$ cat src/rtl/sampler_pkg.sv
// sampler_pkg
//   Shared definitions for the constraint sample generator:
//   - state_t   : generator FSM states
//   - LFSR_W    : LFSR width (32)
//   - LFSR_MASK : Galois feedback mask for x^32+x^22+x^2+x+1
//   - lfsr_step : one Galois shift step (shift right, XOR mask if bit 0 was set)
package sampler_pkg;

   localparam int LFSR_W = 32;
   localparam logic [LFSR_W-1:0] LFSR_MASK = 32'h80200003;

   typedef enum logic [2:0] {
      IDLE,
      FILL,
      CHECK,
      DONE,
      FAIL
   } state_t;

   function automatic logic [LFSR_W-1:0] lfsr_step(input logic [LFSR_W-1:0] v);
      lfsr_step = (v >> 1) ^ (v[0] ? LFSR_MASK : '0);
   endfunction

endpackage

$ cat src/rtl/sampler_lfsr.sv
// sampler_lfsr
//   32-bit Galois LFSR that feeds candidate words to the generator.
//   A zero value is never stored: a zero seed (parameter or load) becomes 1,
//   since the all-zero state would lock the sequence.
// Ports:
//   clk      in   clock
//   rst_n    in   synchronous active-low reset (q := SEED)
//   load     in   load load_val (takes priority over advance)
//   load_val in   32  value to load
//   advance  in   step the LFSR once
//   q        out  32  current LFSR value
module sampler_lfsr
   import sampler_pkg::*;
#(
   parameter logic [LFSR_W-1:0] SEED = 32'h1
) (
   input  logic              clk,
   input  logic              rst_n,
   input  logic              load,
   input  logic [LFSR_W-1:0] load_val,
   input  logic              advance,
   output logic [LFSR_W-1:0] q
);

   localparam logic [LFSR_W-1:0] SEED_SAFE = (SEED == '0) ? LFSR_W'(1) : SEED;

   logic [LFSR_W-1:0] q_reg;

   always_ff @(posedge clk) begin
      if (!rst_n) begin
         q_reg <= SEED_SAFE;
      end else if (load) begin
         q_reg <= (load_val == '0) ? LFSR_W'(1) : load_val;
      end else if (advance) begin
         q_reg <= lfsr_step(q_reg);
      end
   end

   assign q = q_reg;

endmodule

$ cat src/rtl/constraint_sample_gen.sv
// constraint_sample_gen
//   Builds random candidate assignments from an LFSR, presents them to an
//   external combinational checker, retries on rejection until accepted or
//   the try budget runs out, and hands accepted samples to a valid/ready sink.
//   Optional statistics counters are enabled with the macro SAMPLER_STATS_EN.
// Ports:
//   clk, rst_n        clock and synchronous active-low reset
//   start             begin a run (IDLE or FAIL only)
//   seed_load, seed   reload the LFSR (IDLE only; seed 0 becomes 1)
//   cand_o            candidate bus, var k = cand_o[k*VAR_W +: VAR_W]
//   chk_ok_i          checker verdict for cand_o, sampled once per CHECK
//   sample_valid/ready/data  accepted-sample stream
//   busy, fail, tries status
//   stat_accepts, stat_rejects  (SAMPLER_STATS_EN only) saturating counters
module constraint_sample_gen
   import sampler_pkg::*;
#(
   parameter int                NUM_VARS  = 20,
   parameter int                VAR_W     = 32,
   parameter int                MAX_TRIES = 1024,
   parameter logic [LFSR_W-1:0] SEED      = 32'h1,
   localparam int               CAND_W    = NUM_VARS * VAR_W,
   localparam int               TRY_W     = $clog2(MAX_TRIES + 1)
) (
   input  logic              clk,
   input  logic              rst_n,
   input  logic              start,
   input  logic              seed_load,
   input  logic [31:0]       seed,
   output logic [CAND_W-1:0] cand_o,
   input  logic              chk_ok_i,
   output logic              sample_valid,
   input  logic              sample_ready,
   output logic [CAND_W-1:0] sample_data,
   output logic              busy,
   output logic              fail,
   output logic [TRY_W-1:0]  tries
`ifdef SAMPLER_STATS_EN
   ,
   output logic [31:0]       stat_accepts,
   output logic [31:0]       stat_rejects
`endif
);

   localparam int WC_W = (NUM_VARS > 1) ? $clog2(NUM_VARS) : 1;

   state_t            state_reg, state_next;
   logic [CAND_W-1:0] cand_reg;
   logic [TRY_W-1:0]  tries_reg;
   logic [WC_W-1:0]   word_cnt_reg;
   logic [LFSR_W-1:0] lfsr_q;
   logic [VAR_W-1:0]  slot_word;
   logic              last_word;
   logic              budget_spent;

   sampler_lfsr #(.SEED(SEED)) u_lfsr (
      .clk      (clk),
      .rst_n    (rst_n),
      .load     ((state_reg == IDLE) && seed_load),
      .load_val (seed),
      .advance  (state_reg == FILL),
      .q        (lfsr_q)
   );

   // Size cast zero-extends or truncates the LFSR word to one slot.
   assign slot_word    = VAR_W'(lfsr_q);
   assign last_word    = (word_cnt_reg == WC_W'(NUM_VARS - 1));
   assign budget_spent = (tries_reg == TRY_W'(MAX_TRIES - 1));

   always_comb begin
      state_next = state_reg;
      case (state_reg)
         IDLE:    if (start) state_next = FILL;
         FILL:    if (last_word) state_next = CHECK;
         CHECK: begin
            if (chk_ok_i)          state_next = DONE;
            else if (budget_spent) state_next = FAIL;
            else                   state_next = FILL;
         end
         DONE:    if (sample_ready) state_next = IDLE;
         FAIL:    if (start) state_next = FILL;
         default: state_next = IDLE;
      endcase
   end

   always_ff @(posedge clk) begin
      if (!rst_n) begin
         state_reg    <= IDLE;
         cand_reg     <= '0;
         tries_reg    <= '0;
         word_cnt_reg <= '0;
      end else begin
         state_reg <= state_next;
         case (state_reg)
            IDLE, FAIL: begin
               if (start) begin
                  tries_reg    <= '0;
                  word_cnt_reg <= '0;
               end
            end
            FILL: begin
               // New word enters the top slot; after NUM_VARS shifts the
               // first word has reached var 0.
               cand_reg     <= (cand_reg >> VAR_W) |
                               (CAND_W'(slot_word) << (CAND_W - VAR_W));
               word_cnt_reg <= last_word ? '0 : word_cnt_reg + 1'b1;
            end
            CHECK: begin
               if (!chk_ok_i) tries_reg <= tries_reg + 1'b1;
            end
            default: ;
         endcase
      end
   end

   assign cand_o       = cand_reg;
   assign sample_data  = cand_reg;
   assign sample_valid = (state_reg == DONE);
   assign busy         = (state_reg == FILL) || (state_reg == CHECK) || (state_reg == DONE);
   assign fail         = (state_reg == FAIL);
   assign tries        = tries_reg;

`ifdef SAMPLER_STATS_EN
   logic [31:0] stat_accepts_reg, stat_rejects_reg;

   always_ff @(posedge clk) begin
      if (!rst_n) begin
         stat_accepts_reg <= '0;
         stat_rejects_reg <= '0;
      end else if (state_reg == CHECK) begin
         if (chk_ok_i) begin
            if (stat_accepts_reg != 32'hFFFF_FFFF) stat_accepts_reg <= stat_accepts_reg + 1'b1;
         end else begin
            if (stat_rejects_reg != 32'hFFFF_FFFF) stat_rejects_reg <= stat_rejects_reg + 1'b1;
         end
      end
   end

   assign stat_accepts = stat_accepts_reg;
   assign stat_rejects = stat_rejects_reg;
`endif

endmodule

$ cat config.mk
export PLATFORM = asap7
export DESIGN_NAME = constraint_sample_gen
export DESIGN_NICKNAME = d
export VERILOG_FILES = /design/src/rtl/sampler_pkg.sv /design/src/rtl/sampler_lfsr.sv /design/src/rtl/constraint_sample_gen.sv
export SDC_FILE = /design/constraint.sdc
export NUM_CORES = 1
export LEC_CHECK = 0
export BUFFER_PORTS_ARGS = -buffer_cell BUFx2_ASAP7_75t_R
export CORE_AREA = 1 1 45.2 45.4
export CORNER = TC
export DETAILED_ROUTE_END_ITERATION = 7
export DIE_AREA = 0 0 46.2 46.4
export PLACE_DENSITY = 0.42
export SETUP_SLACK_MARGIN = 20.0
export SKIP_CTS_REPAIR_TIMING = 1
export SLEW_MARGIN = 20
export SYNTH_ARGS = -nofsm -noshare
export SYNTH_HDL_FRONTEND = slang
export SYNTH_SLANG_ARGS = --single-unit
$ cat constraint.sdc
# times in ps, capacitances in fF
create_clock -name clk -period 310 [get_ports clk]
set_input_delay 31 -clock clk [delete_from_list [all_inputs] [get_ports clk]]
set_output_delay 31 -clock clk [all_outputs]
set_load 10 [all_outputs]
* Word-level counts from Yosys, hierarchy flattened
Cells that the tools add are included.
** Operators by class
- Equal/unequal tests :: 10
- Bitwise logic cells :: 2
- Add/sub/neg operators :: 2
- Mux-type cells :: 16
- Reduce and logical (&&, ||, !) cells :: 12
** Operator list (count)
- $or 608x640->640 :: 1
- $mux 32 :: 4
- $logic_not 32->1 :: 1
- $xor 31x32->32 :: 1
- $mux 11 :: 2
- $pmux 11 s2 :: 1
- $mux 3 :: 5
- $pmux 3 s4 :: 1
- $add 11x1->11 const B :: 1
- $eq 11x10->1 const B :: 1
- $mux 5 :: 2
- $pmux 5 s2 :: 1
- $eq 3x2->1 const B :: 2
- $reduce_and 3->1 :: 2
- $reduce_bool 2->1 :: 3
- $add 5x1->5 const B :: 1
- $eq 5x5->1 const B :: 1
- $ne 2x1->1 const B :: 2
- $ne 2x2->1 const B :: 2
- $eq 3x1->1 const B :: 1
- $eq 3x3->1 const B :: 1
- $logic_not 3->1 :: 1
- $logic_or 1x1->1 :: 2
- $reduce_and 2->1 :: 1
- other kinds (2) :: 2
** Storage, ports and cells
- Logic and storage cells :: 47
- Input port bits :: 38
- Output and inout bits :: 1294
- Register bits after elaboration :: 691

* Longest topological paths before layout
Gate-level depths: netlist of the first run.
- Word-level depth :: 4
- Depth in mapped cells :: 9
- Mapped depth without buffers :: 5

* Cells and area by module
A second synthesis of the first run with hierarchy kept.
** Unflattened totals
- Cell total of the unflattened synthesis :: 3785
- Area total of the unflattened synthesis :: 456.092 um2
** By module, submodules not included
- constraint_sample_gen :: seq. area each 192.164 um2, times used 1, area each 427.661 um2, cells each 3557
- sampler_lfsr :: seq. area each 9.331 um2, times used 1, area each 28.431 um2, cells each 228

* Worst setup path after synthesis of the first run
OpenSTA, ideal clock, no wires.
- Path kind :: register to register
- Start point :: reg state_reg[2]
- End point :: reg u_lfsr.q_reg[31] (netlist: u_lfsr.q[31])
- Buffers on the path :: 4
- Setup slack :: 47.0 ps
- Setup time :: 18.0 ps
- Clock period less this slack :: 263.0 ps
- Cell stages (with the launch flop) :: 10
- Arrival :: 245.0 ps
- Required time :: 292.0 ps
- Path through :: DFFHQNx1 BUFx4f INVx2 OR3x1 BUFx4f BUFx12f BUFx3 NOR2x1 AO21x1 OA21x2
** On the way
- Cells in the longest elaborated chain, start to end :: 3
- Elaborated cells on any way between the ends :: 5
- Classes of those cells :: 1 x eq/ne; 1 x mux; 3 x reduce/logical
** Ends and longest elaborated chain
- start, declared :: line constraint_sample_gen.sv:47 : state_t state_reg, state_next;
- start signal, assigned :: line constraint_sample_gen.sv:93 : state_reg <= state_next;
- $logic_not 3->1 :: line constraint_sample_gen.sv:59 : .load ((state_reg == IDLE) && seed_load),
- $logic_and 1x1->1 :: line constraint_sample_gen.sv:59
- $mux 32 or $reduce_bool 2->1 (tied branches)
- end signal, assigned :: line sampler_lfsr.sv:33 : q_reg <= (load_val == '0) ? LFSR_W'(1) : load_val;
- end signal, assigned :: line sampler_lfsr.sv:35 : q_reg <= lfsr_step(q_reg);
- end, declared :: line sampler_lfsr.sv:27 : logic [LFSR_W-1:0] q_reg;
Several ways; a longest one is shown, not always the timed one.
A chain may end at the register's enable or synchronous reset.

* Worst setup path in the final report of the first run
- Start point :: reg state_reg[2]
- End point :: reg u_lfsr.q_reg[25] (netlist: u_lfsr.q[25])
Same word-level chain as after synthesis.

==> results of run 1 <==
## cells in the final DEF, fill, tap and decap left out, drive strengths merged
cell,synthesis,final
NAND2,617,617
AND4,2,2
XOR2,3,3
DFFHQN,691,691
OR5,6,6
AO22,3,3
AND3,10,10
AND2,39,39
AO21,63,63
XNOR2,6,6
NAND3,1,1
OR2,3,3
INV,665,673
OR3,13,13
OA21,41,41
NOR2,64,64
OR4,10,10
OAI21,6,6
AOI21,3,3
OA211,616,616
BUF,870,1582
AND5,1,1
## critical path, delay by kind of cell (launching register included)
family	cells	cell delay (ps)
AOI/OAI and AO/OA	2	46
buffers and inverters	2	55
DFF	1	58
and+or+nand+nor	2	89
## kinds of logic (layout without fill, tap and decap cells)
kind of cell / count (synthesis) / after routing / share of synthesized area [%]
compound gates: 732 / 732 / 18.52
xor+xnor: 9 / 9 / 0.3221
flops: 691 / 691 / 44.96
simple gates: 766 / 766 / 15.05
buf+inv: 1535 / 2255 / 21.14
## synth_stat cells
cell | number | area, sq um
AND2x2 | 39 | 3.412
AND3x1 | 10 | 0.8748
AND4x1 | 2 | 0.2041
AND5x1 | 1 | 0.1166
AO21x1 | 63 | 5.511
AO22x1 | 3 | 0.3937
AOI21x1 | 3 | 0.3499
BUFx12f | 1 | 0.2624
BUFx2 | 749 | 54.60
BUFx3 | 111 | 9.710
BUFx4f | 9 | 1.050
DFFHQNx1 | 691 | 201.5
INVx1 | 662 | 28.96
INVx2 | 3 | 0.1750
NAND2x1 | 617 | 53.98
NAND3x1 | 1 | 0.1604
NOR2x1 | 64 | 5.599
OA211x2 | 616 | 71.85
OA21x2 | 41 | 4.184
OAI21x1 | 6 | 0.6998
OR2x2 | 3 | 0.2624
OR3x1 | 13 | 1.137
OR4x1 | 10 | 1.021
OR5x1 | 6 | 0.6998
XNOR2x2 | 6 | 0.9623
XOR2x2 | 3 | 0.4811
## final timing paths
kind | depth (start not counted) | from | end | slack [ps]
max | 6 | state_reg[2]$_SDFFE_PN0P_ | u_lfsr.q[25]$_SDFFE_PN0P_ | 16
min | 4 | seed[7] | u_lfsr.q[7]$_SDFFE_PN0P_ | 8
max reg2reg | 6 | state_reg[2]$_SDFFE_PN0P_ | u_lfsr.q[25]$_SDFFE_PN0P_ | 16
min reg2reg | 1 | tries[5]$_SDFFE_PN0P_ | tries[5]$_SDFFE_PN0P_ | 60
## per-layer routing
layer / track usage, % / vias up
M1: - / 12490
M7: 0.04115 / -
M5: 3.339 / 6
M6: 0 / 6
M3: 18.50 / 2452
M4: 4.002 / 777
M2: 19.92 / 19200
## power by group through the flow
stage	Clock (mW)	Sequential [mW]	Combinational (mW)
after global placement	0	3.95	6.91
after CTS	2.65	3.86	6.93
after global routing	2.72	3.88	7.19
after floorplan	0	3.90	5.77
final	2.61	3.85	6.98
after detailed placement	0	3.94	6.91
## metrics by stage
| step | setup TNS (ps) | utilization [%] | power [mW] | setup slack [ps] |
|---|---|---|---|---|
| 5_1_grt | 0 | 27.48 | 13.79 | 4.580 |
| 4_1_cts | -13.69 | 26.97 | 13.43 | -13.16 |
| 2_1_floorplan | 0 | - | 9.668 | 47.02 |
| 3_3_place_gp | 0 | 25.79 | 10.86 | 10.49 |
| 3_5_place_dp | 0 | 25.79 | 10.85 | 11.39 |
| 6_report | 0 | 27.48 | 13.43 | 16.27 |
## cell type report
class                           count  area (sq um)
Clock buffer                       66         22.28
Sequential cell                   691         201.5
Tap cell                          411         11.98
Clock inverter                      8        0.6853
Fill cell                        8846          1418
Multi-Input combinational cell   1507         152.2
Timing Repair Buffer             1516         119.7
Inverter                          665         29.15
==> metrics.md, run 1 <==
| Metric | Value |
|---|---|
| Status | finished, final reports clean |
| Routed Antenna Nets | 0 |
| Final hold violations | 0 |
| CTS tree | built |
| DP Cell Count | 4708 |
| Drt initial violations | 727 |
| H-tree depth | 2 |
| Switching power | 6.539 mW |
| Pin count of the biggest net entering global routing | 116 |
| Die Y | 46.40 um |
| DIE AREA | 2144 sq um |
| Path type of the worst setup path | flip-flop to flip-flop |
| Via count | 34930 |
| Vias per cell | 7.181 |
| GPL Wtd Cong | 0.5902 |
| Register area share after synthesis | 44.96% |
| Ant diodes | 0 |
| Tcrit/Tclk final | 94.75% |
| M2 WL | 6759 um |
| Startpoint types | flip-flop |
| Synth Register Bits | 691 |
| Worst-margin pin slew | 173.6 ps |
| DR pass1 iterations | 4 |
| Hold slack final | 7.817 ps |
| Clock Sinks | 691 |
| DP Area | 504.5 sq um |
| Top routing layer used | M7 |
| Int Pwr | 6.891 mW |
| DRC | 0 |
| Die width | 46.20 um |
| Final wirelength | 17710 um |
| M4 WL | 1605 um |
| Critical path endpoint category | flip-flop |
| Crit-path cells | INVx2 -> OR3x4 -> BUFx10 -> NOR2x1 -> AO21x1 -> OA21x2 |
| Crit path time final | 293.7 ps |
| Mapped cell area | 448.1 sq um |
| Cts bufs inserted | 42 |
| Reg power frac | 28.6% |
| Rel. slew slack | 45.74% |
| Clock power frac | 19.4% |
| Worst Path Arrival | 370 ps |
| Slowest stage delay, CP | 58 ps |
| Synth Warn # | 1 |
| Max-cap violations | 0 |
| Final setup vio count | 0 |
| Clk root buf | BUFx16f |
| Switching Share | 48.69% |
| Routed wl M3 | 8260 um |
| Setup Skew | 9.285 ps |
| Worst-path clk slew | 16 ps |
| Gate power share | 51.9% |
| Leakage | 529.1 nW |
| Row cnt | 164 |
| Synthesized Nets | 3771 |
| Pwr/cell area | 24990 nW/um^2 |
| # IOs | 1332 |
| Synth cell types | 26 |
| Worst skew pair latency | 92 ps |
| Crit-path slowest cell | DFFHQNx1 |
| IO buf count | 1331 |
| Critical Path Fanout Max | 89 |
| Global-route wire length before repair | 23310 um |
| Share of layout cells above drive strength 1 | 51.79% |
| RSZ-0062 raised after global routing | yes |
| Area grow syn2layout | 19.94% |
| Grt ovf | 0 |
| WP data required | 386 ps |
| Nets | 4461 |
| Non-Filler Instances | 4864 |
| Cell area after layout | 537.5 sq um |
| DP HPWL | 13980 um |
| Initial Util | 22.91% |
| Mapped Cells | 3733 |
| Tot GR Track Use | 9.354% |
| Number of global-route vias before repair | 30190 |
| Avg WL per Cell | 3.640 um |
| HP Class | primary input to flip-flop |
| Number of flip-flops in the largest register | 640 |
| Syn_area_per_cell | 0.1200 sq um |
| Final Max Slew Viols | 0 |
| Peak VDD IR | 0.006310 V |
| Fmax | 3404 MHz |
| Clock Tree Buf Depth | 3 |
| Core area | 1956 sq um |
Power figures use the tool's default switching activity.
==> run 2: changes to the inputs <==
--- a/constraint.sdc
+++ b/constraint.sdc
@@ -4,2 +4,2 @@
 set_output_delay 31 -clock clk [all_outputs]
-set_load 10 [all_outputs]
+set_load 0.5 [all_outputs]
==> metrics.md, run 2 (synthesis gave the netlist of run 1 again) <==
| Metric | Value |
|---|---|
| Pre-CTS setup slack | 11.39 ps (unchanged) |
| Number of global-route vias before repair | 30190 (unchanged) |
| Slowest stage delay, CP | 59 ps (about the same) |
| Peak VDD IR | 0.006222 V (-1.4%) |
| GPL Wtd Cong | 0.5902 (unchanged) |
| Final wirelength | 17710 um (about the same) |
| Row cnt | 164 (unchanged) |
| Clock Tree Buf Depth | 3 (unchanged) |
| Fmax | 3412 MHz (+0.23%) |
| Buf+Inv Stages, Crit Path | 2 (unchanged) |
| Core area | 1956 sq um (unchanged) |
| Hold Crit Start | seed[7] |
| Ant diodes | 0 (unchanged) |
| Worst R2R End | u_lfsr.q[25]$_SDFFE_PN0P_ |
| Crit path time final | 293.1 ps (-0.6802 ps) |
| Area grow syn2layout | 19.98% (about the same) |
| Die Y | 46.40 um (unchanged) |
| # IOs | 1332 (unchanged) |
| Leakage | 529.6 nW (about the same) |
| M3 Track Usage GR | 18.50% (unchanged) |
| Crit-path slowest cell | DFFHQNx1 |
| Reg power frac | 38.5% (+9.9 points) |
| Avg WL per Cell | 3.643 um (about the same) |
| Number of flip-flops in the largest register | 640 (unchanged) |
| Grt ovf | 0 (unchanged) |
| Final core utilization | 27.49% (about the same) |
| Crit path max-delay family | simple AND/OR/NAND/NOR gates |
| Final hold violations | 0 (unchanged) |
| Most used routing layer in global routing | M2 |
| Int Pwr | 6.847 mW (-0.65%) |
| Pwr/cell area | 18570 nW/um^2 (-26%) |
| HP Class | primary input to flip-flop |
| DIE AREA | 2144 sq um (unchanged) |
| Drt initial violations | 711 (-2.2%) |
| FILL cells | 8846 (unchanged) |
| Setup TNS | 0 ps (unchanged) |
| GR Layer Usage M4 | 4.002% (unchanged) |
| Clk root buf | BUFx16f |
| Critical path endpoint category | flip-flop |
| Die width | 46.20 um (unchanged) |
| IO buf count | 1331 (unchanged) |
| Final Max Slew Viols | 0 (unchanged) |
| Clock power frac | 26.1% (+6.7 points) |
| Status | finished, final reports clean |
| Worst-margin pin slew | 177.8 ps (+4.210 ps) |
| RSZ-0062 raised after global routing | yes |
| Worst setup path end | u_lfsr.q[25]$_SDFFE_PN0P_ |
| DR pass1 iterations | 4 (unchanged) |
| Startpoint types | flip-flop |
| WP data required | 386 ps (about the same) |
| Pin count of the biggest net entering global routing | 116 (unchanged) |
| Rel. slew slack | 44.43% (-1.3 points) |
| Critical path origin | state_reg[1]$_SDFFE_PN0P_ |
| Hold slack final | 7.626 ps (-0.1908 ps) |
| Reg-to-reg startpoint | state_reg[1]$_SDFFE_PN0P_ |
| Clock Sinks | 691 (unchanged) |
| Worst skew pair latency | 91 ps (-2 ps) |
| Initial Util | 22.91% (unchanged) |
| Tcrit/Tclk final | 94.53% (-0.22 points) |
| Via count | 34870 (-0.17%) |
| Nets | 4459 (-0.045%) |
| Switching Share | 31.43% (-17 points) |
| Critical Path Fanout Max | 89 (unchanged) |
| DRC | 0 (unchanged) |
| Global-route wire length before repair | 23310 um (unchanged) |
| Worst Path Arrival | 369 ps (about the same) |
| H-tree depth | 2 (unchanged) |
| Tot GR Track Use | 9.354% (unchanged) |
| Gate power share | 35.3% (-17 points) |
| Path type of the worst setup path | flip-flop to flip-flop |
| Switching power | 3.138 mW (-52%) |
| Cts bufs inserted | 42 (unchanged) |
| Max-cap violations | 0 (unchanged) |
| Setup Skew | 9.339 ps (+0.05399 ps) |
| CTS tree | built |
| Reg-to-reg setup timing slack | 17 ps (about the same) |
| Commonest non-fill, non-tap cell in the layout | BUFx2 |
| Final Worst Setup Slack | 16.95 ps (+0.6802 ps) |
| Routed Antenna Nets | 0 (unchanged) |
| Share of layout cells above drive strength 1 | 51.76% (about the same) |
| Worst-path clk slew | 16 ps (about the same) |
| DP HPWL | 13980 um (unchanged) |
| WP depth | 6 (unchanged) |
| Vias per cell | 7.172 (-0.13%) |
| Routing usage on M2 | 19.92% (unchanged) |
| R2R cell count | 6 (unchanged) |
| Most frequent cells in the layout | BUFx2, DFFHQNx1, INVx1, NAND2x1, OA211x2 |
| Crit-path cells | INVx2 -> OR3x4 -> BUFx10 -> NOR2x1 -> AO21x1 -> OA21x2 |
| Final setup vio count | 0 (unchanged) |
## run 2: layout make-up
class	count	area, sq um	share of cell area, %
multi-input combinational	1507	152.2	28.30
sequential	691	201.5	37.48
inverter	665	29.13	5.418
clock buffer	66	22.28	4.143
clock inverter	8	0.6853	0.1274
timing repair buffer	1514	119.9	22.31
tap	411	11.98	2.229
## run 2: power groups by stage
stage | Combinational (mW) | Clock, mW | Sequential, mW
after global routing | 3.75 | 2.72 | 3.88
after floorplan | 2.34 | 0 | 3.90
after global placement | 3.46 | 0 | 3.95
after detailed placement | 3.46 | 0 | 3.94
after CTS | 3.48 | 2.65 | 3.86
final | 3.53 | 2.61 | 3.85
## run 2: through the flow
| stage | instances | area (sq um) | power, mW |
|---|---|---|---|
| 5_1_grt | 4862 | 537.7 | 10.35 |
| 2_1_floorplan | 3733 | 448.1 | 6.237 |
| 3_5_place_dp | 4708 | 504.5 | 7.399 |
| 4_1_cts | 4782 | 527.4 | 9.981 |
| 3_3_place_gp | 4708 | 504.5 | 7.407 |
| 6_report | 4862 | 537.7 | 9.985 |
## run 2: worst min-delay path by stage
stage,end,depth (start not counted)
floorplan,state_reg[2]$_SDFFE_PN0P_,2
global placement,tries[5]$_SDFFE_PN0P_,1
detailed placement,tries[5]$_SDFFE_PN0P_,1
CTS,state_reg[2]$_SDFFE_PN0P_,3
global route,u_lfsr.q[16]$_SDFFE_PN0P_,4
finish,u_lfsr.q[7]$_SDFFE_PN0P_,4
## run 2: worst min-delay path: cells and delay by family
kind	cells	cell delay (ps)
AOI/OAI and AO/OA	2	44
buffers and inverters	2	36
## run 2: routing by layer
metal	up-vias	wire length [um]	share of wire [%]
M5	6	1059	6.0
M3	2442	8266	47
M4	770	1612	9.1
M1	12490	-	-
M6	6	0	0
M7	-	16	0.090
M2	19160	6757	38
==> run 3: changes to the inputs <==
==> constraint.sdc (replaced) <==
# times in ps, capacitances in fF
create_clock -name clk -period 310 [get_ports clk]
set_input_delay 46.5 -clock clk [delete_from_list [all_inputs] [get_ports clk]]
set_output_delay 46.5 -clock clk [all_outputs]
set_load 0.5 [all_outputs]
==> metrics.md, run 3 (synthesis gave the netlist of run 1 again) <==
| Metric | Value |
|---|---|
| IO buf count | 1331 (unchanged) |
| Final core utilization | 27.38% (-0.11 points) |
| DIE AREA | 2144 sq um (unchanged) |
| Fmax | 3277 MHz (-4.0%) |
| Sequential Area | 201.5 sq um (unchanged) |
| Max-cap violations | 0 (unchanged) |
| Routed Antenna Nets | 0 (unchanged) |
| Area grow syn2layout | 19.52% |
| H-tree depth | 2 (unchanged) |
| Tcrit/Tclk final | 98.43% (+3.9 points) |
| DP HPWL | 14050 um (+0.53%) |
| Ant diodes | 0 (unchanged) |
| Avg WL per Cell | 3.675 um (+0.86%) |
| M2 WL | 6752 um (about the same) |
| Worst-margin pin slew | 215.0 ps (+37.19 ps) |
| Final wirelength | 17760 um (+0.28%) |
| Vias per cell | 7.258 (+1.2%) |
| Crit path time final | 305.1 ps (+12.09 ps) |
| Die width | 46.20 um (unchanged) |
| Cts bufs inserted | 42 (unchanged) |
| Critical path endpoint category | flip-flop |
| FILL cells | 8795 (-0.58%) |
| RSZ-0062 raised after global routing | yes |
| Core area | 1956 sq um (unchanged) |
| Initial Util | 22.91% (unchanged) |
| Status | finished, final reports clean |
| Setup Skew | 11.17 ps (+1.832 ps) |
| Path type of the worst setup path | flip-flop to flip-flop |
| M4 WL | 1634 um (+1.4%) |
| Worst-path clk slew | 16 ps (about the same) |
| GR Layer Usage M4 | 3.874% (-0.13 points) |
| Routing usage on M2 | 20.09% (+0.16 points) |
| Worst skew pair latency | 94 ps (+3 ps) |
| Share of layout cells above drive strength 1 | 51.41% (-0.35 points) |
| Nets | 4428 (-0.70%) |
| Most frequent cells in the layout | BUFx2, DFFHQNx1, INVx1, NAND2x1, OA211x2 |
| Area of the multi-input gates | 152.1 sq um (about the same) |
| Critical Path Fanout Max | 36 (-60%) |
| Routed wl M3 | 8256 um (-0.12%) |
| Worst R2R End | cand_o[112]$_SDFFE_PN0P_ |
| Critical path origin | state_reg[2]$_SDFFE_PN0P_ |
| Leakage | 527.1 nW (-0.47%) |
| Final Max Slew Viols | 0 (unchanged) |
| R2R cell count | 6 (unchanged) |
| Number of global-route vias before repair | 30190 (+0.020%) |
| Number of flip-flops in the largest register | 640 (unchanged) |
| Peak VDD IR | 0.005334 V (-14%) |
| CTS tree | built |
| Worst setup path end | cand_o[112]$_SDFFE_PN0P_ |
| DP Area | 505.1 sq um (+0.12%) |
| Rel. slew slack | 32.81% (-12 points) |
| Final hold violations | 0 (unchanged) |
| HP Class | primary input to flip-flop |
| Via count | 35080 (+0.61%) |
| Tot GR Track Use | 9.382% (+0.028 points) |
| # IOs | 1332 (unchanged) |
| Reg-to-reg setup timing slack | 5 ps (-12 ps) |
| Die Y | 46.40 um (unchanged) |
| Grt ovf | 0 (unchanged) |
| Cell area after layout | 535.6 sq um (-0.38%) |
| Clock Sinks | 691 (unchanged) |
| Final setup vio count | 0 (unchanged) |
| Global-route wire length before repair | 23350 um (+0.17%) |
| M3 Track Usage GR | 18.51% (about the same) |
| Pwr/cell area | 18810 nW/um^2 (+1.3%) |
| Clk root buf | BUFx16f |
| DR pass1 iterations | 4 (unchanged) |
| Clock Tree Buf Depth | 3 (unchanged) |
| Reg-to-reg startpoint | state_reg[2]$_SDFFE_PN0P_ |
| Drt initial violations | 693 (-2.5%) |
| Startpoint types | flip-flop |
| DRC | 0 (unchanged) |
| Row cnt | 164 (unchanged) |
| Commonest non-fill, non-tap cell in the layout | BUFx2 |
| WP data required | 383 ps (-4 ps) |
| Worst Path Arrival | 378 ps (+8 ps) |
| Pin count of the biggest net entering global routing | 114 (-1.7%) |
| GPL Wtd Cong | 0.5901 (about the same) |
| Most used routing layer in global routing | M2 |
## run 3: cell count changes in the layout (fill, tap and decap cells not counted), moves of 3 or more
cell,change
BUFx24,+3
BUFx12f,-14
BUFx2,-36
BUFx6f,+17
## run 3: per-layer routing
metal | up-vias | part of all wire, %
M1 | 12430 | -
M2 | 19280 | 38
M3 | 2551 | 46
M4 | 805 | 9.2
M5 | 14 | 6.0
M6 | 8 | 0.079
M7 | - | 0.23
## run 3: worst min path at each step
stage	start	endpoint	slack [ps]	cells after the start
6_report	chk_ok_i	state_reg[2]$_SDFFE_PN0P_	6	4
5_1_grt	seed[18]	u_lfsr.q[18]$_SDFFE_PN0P_	0.9	3
4_1_cts	chk_ok_i	state_reg[2]$_SDFFE_PN0P_	-24	3
3_5_place_dp	tries[5]$_SDFFE_PN0P_	tries[5]$_SDFFE_PN0P_	61	1
3_3_place_gp	tries[5]$_SDFFE_PN0P_	tries[5]$_SDFFE_PN0P_	61	1
2_1_floorplan	tries[5]$_SDFFE_PN0P_	tries[5]$_SDFFE_PN0P_	55	1
## run 3: area by class of cell
cell class | count | area share (%)
Timing Repair Buffer | 1483 | 21.76
Sequential cell | 691 | 37.62
Clock buffer | 67 | 4.345
Tap cell | 411 | 2.238
Clock inverter | 10 | 0.2150
Multi-Input combinational cell | 1507 | 28.39
Inverter | 665 | 5.439
## run 3: critical path, stage by stage (launching register included)
cell and delay, ps:
DFFHQNx1 58, INVx2 11, OR3x4 60, BUFx6f 35
BUFx6f 30, NAND2x1 25, OA211x2 30
## run 3: metrics by stage
| step | setup TNS [ps] | worst slack (ps) | cells | hold slack [ps] | power (mW) |
|---|---|---|---|---|---|
| 6_report | 0 | 4.856 | 4834 | 5.997 | 10.07 |
| 5_1_grt | 0 | 3.054 | 4834 | 0.9216 | 10.42 |
| 4_1_cts | -5.234 | -5.234 | 4791 | -24.02 | 10.10 |
| 3_5_place_dp | 0 | 7.752 | 4714 | 61.01 | 7.408 |
| 3_3_place_gp | 0 | 6.602 | 4714 | 61.34 | 7.419 |
| 2_1_floorplan | 0 | 47.02 | 3733 | 54.56 | 6.237 |
## run 3: where the power goes
part | total, mW | switching, mW | internal (mW)
sequential | 3.85 | 0.344 | 3.50
clock | 2.72 | 1.03 | 1.69
combinational | 3.50 | 1.78 | 1.72
total | 10.1 | 3.16 | 6.91
